--- src/rtl/rf_pkg.sv ---
// Shared defaults and index/data types for the register file with pending-write scoreboard.
package rf_pkg;

  localparam int DEF_DATA_W   = 16;
  localparam int DEF_NUM_REGS = 4;
  localparam int DEF_MAX_PEND = 3;

  typedef logic [$clog2(DEF_NUM_REGS)-1:0] reg_idx_t;
  typedef logic [DEF_DATA_W-1:0]           data_t;

endpackage

--- src/rtl/pend_counter.sv ---
// Per-register outstanding-write counter: floors at zero, refuses to pass MAX_PEND,
// and treats a simultaneous increment and decrement as no change.
module pend_counter #(
  parameter  int MAX_PEND = 3,
  localparam int CW       = $clog2(MAX_PEND + 1)
) (
  input  logic          clock,
  input  logic          clear,
  input  logic          inc,
  input  logic          dec,
  output logic [CW-1:0] count,
  output logic          at_max,
  output logic          nonzero
);

  assign at_max  = (count == CW'(MAX_PEND));
  assign nonzero = (count != '0);

  // A writeback with nothing outstanding (e.g. issued before a reset) leaves the count at zero.
  always_ff @(posedge clock) begin
    if (clear) begin
      count <= '0;
    end else if (inc && !dec && !at_max) begin
      count <= count + CW'(1);
    end else if (dec && !inc && nonzero) begin
      count <= count - CW'(1);
    end
  end

endmodule

--- src/rtl/regfile_scoreboard.sv ---
// Register file (r0 hardwired to zero) with per-register pending-write scoreboard for decode interlock.
// Optional feature macro: RF_BYPASS_EN (same-cycle writeback forwarding and early hazard release).
module regfile_scoreboard
  import rf_pkg::*;
#(
  parameter  int DATA_W   = DEF_DATA_W,
  parameter  int NUM_REGS = DEF_NUM_REGS,
  parameter  int MAX_PEND = DEF_MAX_PEND,
  localparam int AW       = $clog2(NUM_REGS),
  localparam int CW       = $clog2(MAX_PEND + 1)
) (
  input  logic                clock,
  input  logic                reset,
  input  logic [AW-1:0]       rr1,
  input  logic [AW-1:0]       rr2,
  output logic [DATA_W-1:0]   rd1,
  output logic [DATA_W-1:0]   rd2,
  input  logic                regwrite,
  input  logic [AW-1:0]       wr,
  input  logic [DATA_W-1:0]   wd,
  input  logic                issue_valid,
  input  logic                issue_use_rs,
  input  logic                issue_use_rt,
  input  logic                issue_wen,
  input  logic [AW-1:0]       issue_wr,
  output logic                issue_ready,
  output logic [NUM_REGS-1:0] busy
);

  logic [DATA_W-1:0]   regs [NUM_REGS];
  logic [CW-1:0]       pend [NUM_REGS];
  logic [NUM_REGS-1:0] at_max;
  logic [NUM_REGS-1:0] nonzero;
  logic                fire;
  logic                wb_valid;
  logic                haz1;
  logic                haz2;
  logic                overflow;

  assign wb_valid = regwrite && (wr != '0);

  always_ff @(posedge clock) begin
    if (reset) begin
      for (int i = 0; i < NUM_REGS; i++) begin
        regs[i] <= '0;
      end
    end else if (wb_valid) begin
      regs[wr] <= wd;
    end
  end

  assign pend[0]    = '0;
  assign at_max[0]  = 1'b0;
  assign nonzero[0] = 1'b0;

  for (genvar r = 1; r < NUM_REGS; r++) begin : g_pend
    logic inc;
    logic dec;

    assign inc = fire && issue_wen && (issue_wr == AW'(r));
    assign dec = regwrite && (wr == AW'(r));

    pend_counter #(
      .MAX_PEND (MAX_PEND)
    ) u_pend (
      .clock   (clock),
      .clear   (reset),
      .inc     (inc),
      .dec     (dec),
      .count   (pend[r]),
      .at_max  (at_max[r]),
      .nonzero (nonzero[r])
    );
  end

  assign busy = nonzero;

`ifdef RF_BYPASS_EN
  // The last outstanding write lands this cycle and is forwarded, so it no longer blocks the reader.
  assign haz1 = nonzero[rr1] && !(regwrite && (wr == rr1) && (pend[rr1] == CW'(1)));
  assign haz2 = nonzero[rr2] && !(regwrite && (wr == rr2) && (pend[rr2] == CW'(1)));

  always_comb begin
    rd1 = (rr1 == '0) ? '0 : regs[rr1];
    rd2 = (rr2 == '0) ? '0 : regs[rr2];
    if (wb_valid && (wr == rr1)) rd1 = wd;
    if (wb_valid && (wr == rr2)) rd2 = wd;
  end
`else
  logic unused_pend;

  assign unused_pend = ^{pend[rr1], pend[rr2]};
  assign haz1        = nonzero[rr1];
  assign haz2        = nonzero[rr2];

  always_comb begin
    rd1 = (rr1 == '0) ? '0 : regs[rr1];
    rd2 = (rr2 == '0) ? '0 : regs[rr2];
  end
`endif

  assign overflow    = issue_wen && (issue_wr != '0) && at_max[issue_wr];
  assign issue_ready = !issue_valid ||
                       !((issue_use_rs && haz1) || (issue_use_rt && haz2) || overflow);
  assign fire        = issue_valid && issue_ready;

endmodule

--- config.mk ---
export PLATFORM = ihp-sg13g2
export DESIGN_NAME = regfile_scoreboard
export DESIGN_NICKNAME = d
export VERILOG_FILES = /design/src/rtl/rf_pkg.sv /design/src/rtl/pend_counter.sv /design/src/rtl/regfile_scoreboard.sv
export SDC_FILE = /design/constraint.sdc
export NUM_CORES = 1
export LEC_CHECK = 0
export BUFFER_PORTS_ARGS = -buffer_cell sg13g2_buf_1
export CORE_ASPECT_RATIO = 0.6
export CORE_MARGIN = 22
export CORE_UTILIZATION = 50
export DETAILED_ROUTE_END_ITERATION = 10
export GPL_TIMING_DRIVEN = 0
export PLACE_DENSITY = 0.75
export SLEW_MARGIN = 20
export SYNTH_ARGS = -nofsm -noshare
export SYNTH_HDL_FRONTEND = slang
export SYNTH_HIERARCHICAL = 1
export SYNTH_SLANG_ARGS = --single-unit
--- constraint.sdc ---
create_clock -name clock -period 3.2 [get_ports clock]
set_clock_uncertainty 0.05 [all_clocks]
set_input_delay 0.48 -clock clock [delete_from_list [all_inputs] [get_ports clock]]
set_output_delay 0.48 -clock clock [all_outputs]
set_load 0.005 [all_outputs]
==> summary.md <==
| Metric | Value |
|---|---|
| Buf/Inv on CP | 7 |
| Initial antenna violation count | 0 |
| CTS tree | done |
| Most frequent cells in the layout | nand2_1 (105), buf_1 (103), dfrbpq_1 (54), tiehi (54), a21oi_1 (53) |
| Status | finished, final reports clean |
| Share of layout cells above drive strength 1 | 0.0515 |
| Inserted tap cell count | 0 |
| Crit start category | input port |
| Overflow after GRT | 0 |
| Vias per cell | 5.75 |
| IO Port Bufs | 64 |
| Inserted Diodes | 0 |
| Starting Density | 0.529 |
| Hold path cells | 2 |
| DR vias | roughly 3,100 |
| Worst-path maximum fanout | 8 |
| Die Footprint | roughly 23,000 um^2 |
| Synth warn | 6 |
| Actual slew at the worst max-slew pin | roughly 0.28 ns |
| CTS Hold Bufs | 0 |
| Total Routing Usage GR | 0.0834 |
| Cell Count, Final, Fillers Out | between 500 and 600 |
| F_max | 0.417 GHz |
| Crit-path cells | buf_1 -> buf_2 -> buf_1 -> nor2b_2 -> buf_2 -> buf_1 -> a22oi_1 -> inv_1 -> buf_1 |
| Metal3 GRT Util | 0.149 |
| WP data arrival | 1.87 ns |
| Syn Std Cell Area | 5840 um^2 |
| Total negative slack | 0 ns |
| Crit end category | output pin |
| Final WS setup | approximately 0.8 ns |
| Initial DRC count | approximately 160 |
| Final #Nets | approximately 580 |
| Die Y | about 130 um |
| GR Util Metal4 | 0.00119 |
| Global-route wire length before repair | 21.9 mm |
| Clock Path Buffers | 2 |
| Syn-to-layout area delta | 21.1% |
| Tot Pwr | around 0.0015 W |
| Max-fanout violation count | 0 |
| Routed len/inst | between 20 and 30 um |
| DR pass1 iterations | 4 |
| Worst slew margin | 0.889 |
| Period utilization | 0.750 |
| Fin. Hold Viols | 0 |
| Setup Crit Path Kind | in -> out |
| Max Cap Violations | 0 |
| # resized after CTS | 0 |
| Flops & latches, synth | 54 |
| DP HPWL | 11.2 mm |
| Final setup viols | 0 |
| Row count | 21 |
| Clk root buf | buf_8 |
| Min Tclk post-route | roughly 2.4 ns |
| Horiz. Die Dim | roughly 180 um |
| Pre-CTS setup slack | roughly 0.86 ns |
| I/O pins | between 60 and 70 |
| Global route hottest layer | Metal2 |
| Reg2Reg Depth | 8 |
| Metal2 Usage GRT | 0.187 |
| Seq/Total Area, Yosys | 0.453 |
| Final ANT Viol Nets | 0 |
| Peak VDD IR | ~3 mV |
| Most common cell after layout, fill and taps aside | nand2_1 |
| Gpl congestion | slightly above 0.5 |
| RSZ-0062 raised after global routing | no |
| Crit-path max cell delay | around 0.27 ns |
| Setup Fix Bufs, Post-CTS | 0 |
| Static leakage | 274 nW |
| Clock Latency Late Sink | 0.18 ns |
| Pin count of the biggest net entering global routing | 9 |
| Crit path top cell by count | buf_1 |
| Sink Count | 54 |
| Residual DRC | 0 |
| Min-Delay Path Class | reg -> reg |
| Vias in the first global route | ~3,300 |
| Placement-stage cell area | 6850 um^2 |
| WP depth | 9 |
| Post-Synthesis Cells | a little under 400 |
| Core Box Area | around 11,000 um^2 |
| Wire length reported by the detailed router | 14.1 mm |
| Highest-delay cell along the critical path | nor2b_2 |
| H-tree depth | 3 |
| Dominant delay contributor by cell family on the critical path | buffers and inverters |
| Reg clk slew, reported paths | roughly 0.030 ns |
| Final Max Tran Viols | 0 |
| Syn avg cell area | roughly 15 um^2 |
| Design Area, Final | 7070 um^2 |
| PD cells | 206 nW/um^2 |
| Yosys cell types | 26 |
| Crit path required time | about 2.7 ns |
| CTS Buf Count | 9 |
| Placed insts | between 500 and 600 |
final timing paths:
check             slack [ns]                       from                        end
setup / recovery        0.80                     rr1[1]                     rd1[7]
hold / removal          0.26                 regs[1][0]                 regs[1][0]
setup reg to reg        1.63  g_pend[3].u_pend/count[1]  g_pend[2].u_pend/count[0]
hold reg to reg         0.26                 regs[1][0]                 regs[1][0]
cells by family (layout without fill, tap and decap cells):
group,count (synthesis),after routing,share of synthesized area
multiplexers,34,34,0.106
flip-flops,54,54,0.453
buffers and inverters,63,163,0.0771
other,5,55,0.00621
AND/OR/NAND/NOR,141,141,0.194
AO/OA/AOI/OAI,97,97,0.164
layout make-up:
cell class / instances / area [um^2]
Buffer: 25 / 238
Clock buffer: 9 / 212
Clock inverter: 2 / 10.9
Fill cell: 601 / 3980
Inverter: 38 / 212
Multi-Input combinational cell: 272 / 2710
Sequential cell: 54 / 2650
Tie cell: 55 / 399
Timing Repair Buffer: 89 / 646
through the flow:
step                       util  hold WS (ns)
final                     0.640         0.264
after global routing      0.640         0.276
after CTS                 0.640         0.258
after detailed placement  0.620         0.249
after global placement    0.603         0.247
after floorplan               -         0.237
tightest hold or removal path, delay by kind of cell, from the launching register on:
| kind | cells | cell delay (ns) |
|---|---|---|
| AOI/OAI and AO/OA | 1 | 0.05 |
| and+or+nand+nor | 1 | 0.04 |
| DFF | 1 | 0.19 |
synthesized netlist by cell type, drive strengths merged:
cell type / n / share of area
nand2: 105 / 0.13
dfrbpq: 54 / 0.45
a21oi: 53 / 0.082
inv: 38 / 0.036
mux2: 34 / 0.11
a22oi: 32 / 0.059
buf: 25 / 0.041
nand2b: 8 / 0.012
o21ai: 8 / 0.012
nor2b: 6 / 0.012
or2: 5 / 0.0078
and2: 4 / 0.0062
tiehi: 4 / 0.0050
a221oi: 3 / 0.0075
and4: 3 / 0.0075
nand3b: 3 / 0.0065
nor2: 3 / 0.0037
nand3: 2 / 0.0031
a21o: 1 / 0.0022
and3: 1 / 0.0022
nor4: 1 / 0.0019
tielo: 1 / 0.0012
metal layers:
layer / wire [um] / part of all wire / vias up
Metal1: - / - / 1609
Metal2: 6780 / 0.48 / 1423
Metal3: 6860 / 0.49 / 91
Metal4: 431 / 0.031 / 5
Metal5: 58 / 0.0041 / -
sequential cells by signal, indices dropped and copies added (netlist names):
register,count
regs,48
g_pend.u_pend/count,6
power by group:
| part | internal [W] | total [W] | switching, W |
|---|---|---|---|
| Clock | 0.000209 | 0.000378 | 0.000169 |
| Combinational | 0.0000524 | 0.000132 | 0.0000792 |
| Sequential | 0.000938 | 0.000948 | 0.00000996 |
No activity file was read; power rests on OpenSTA's default activity.
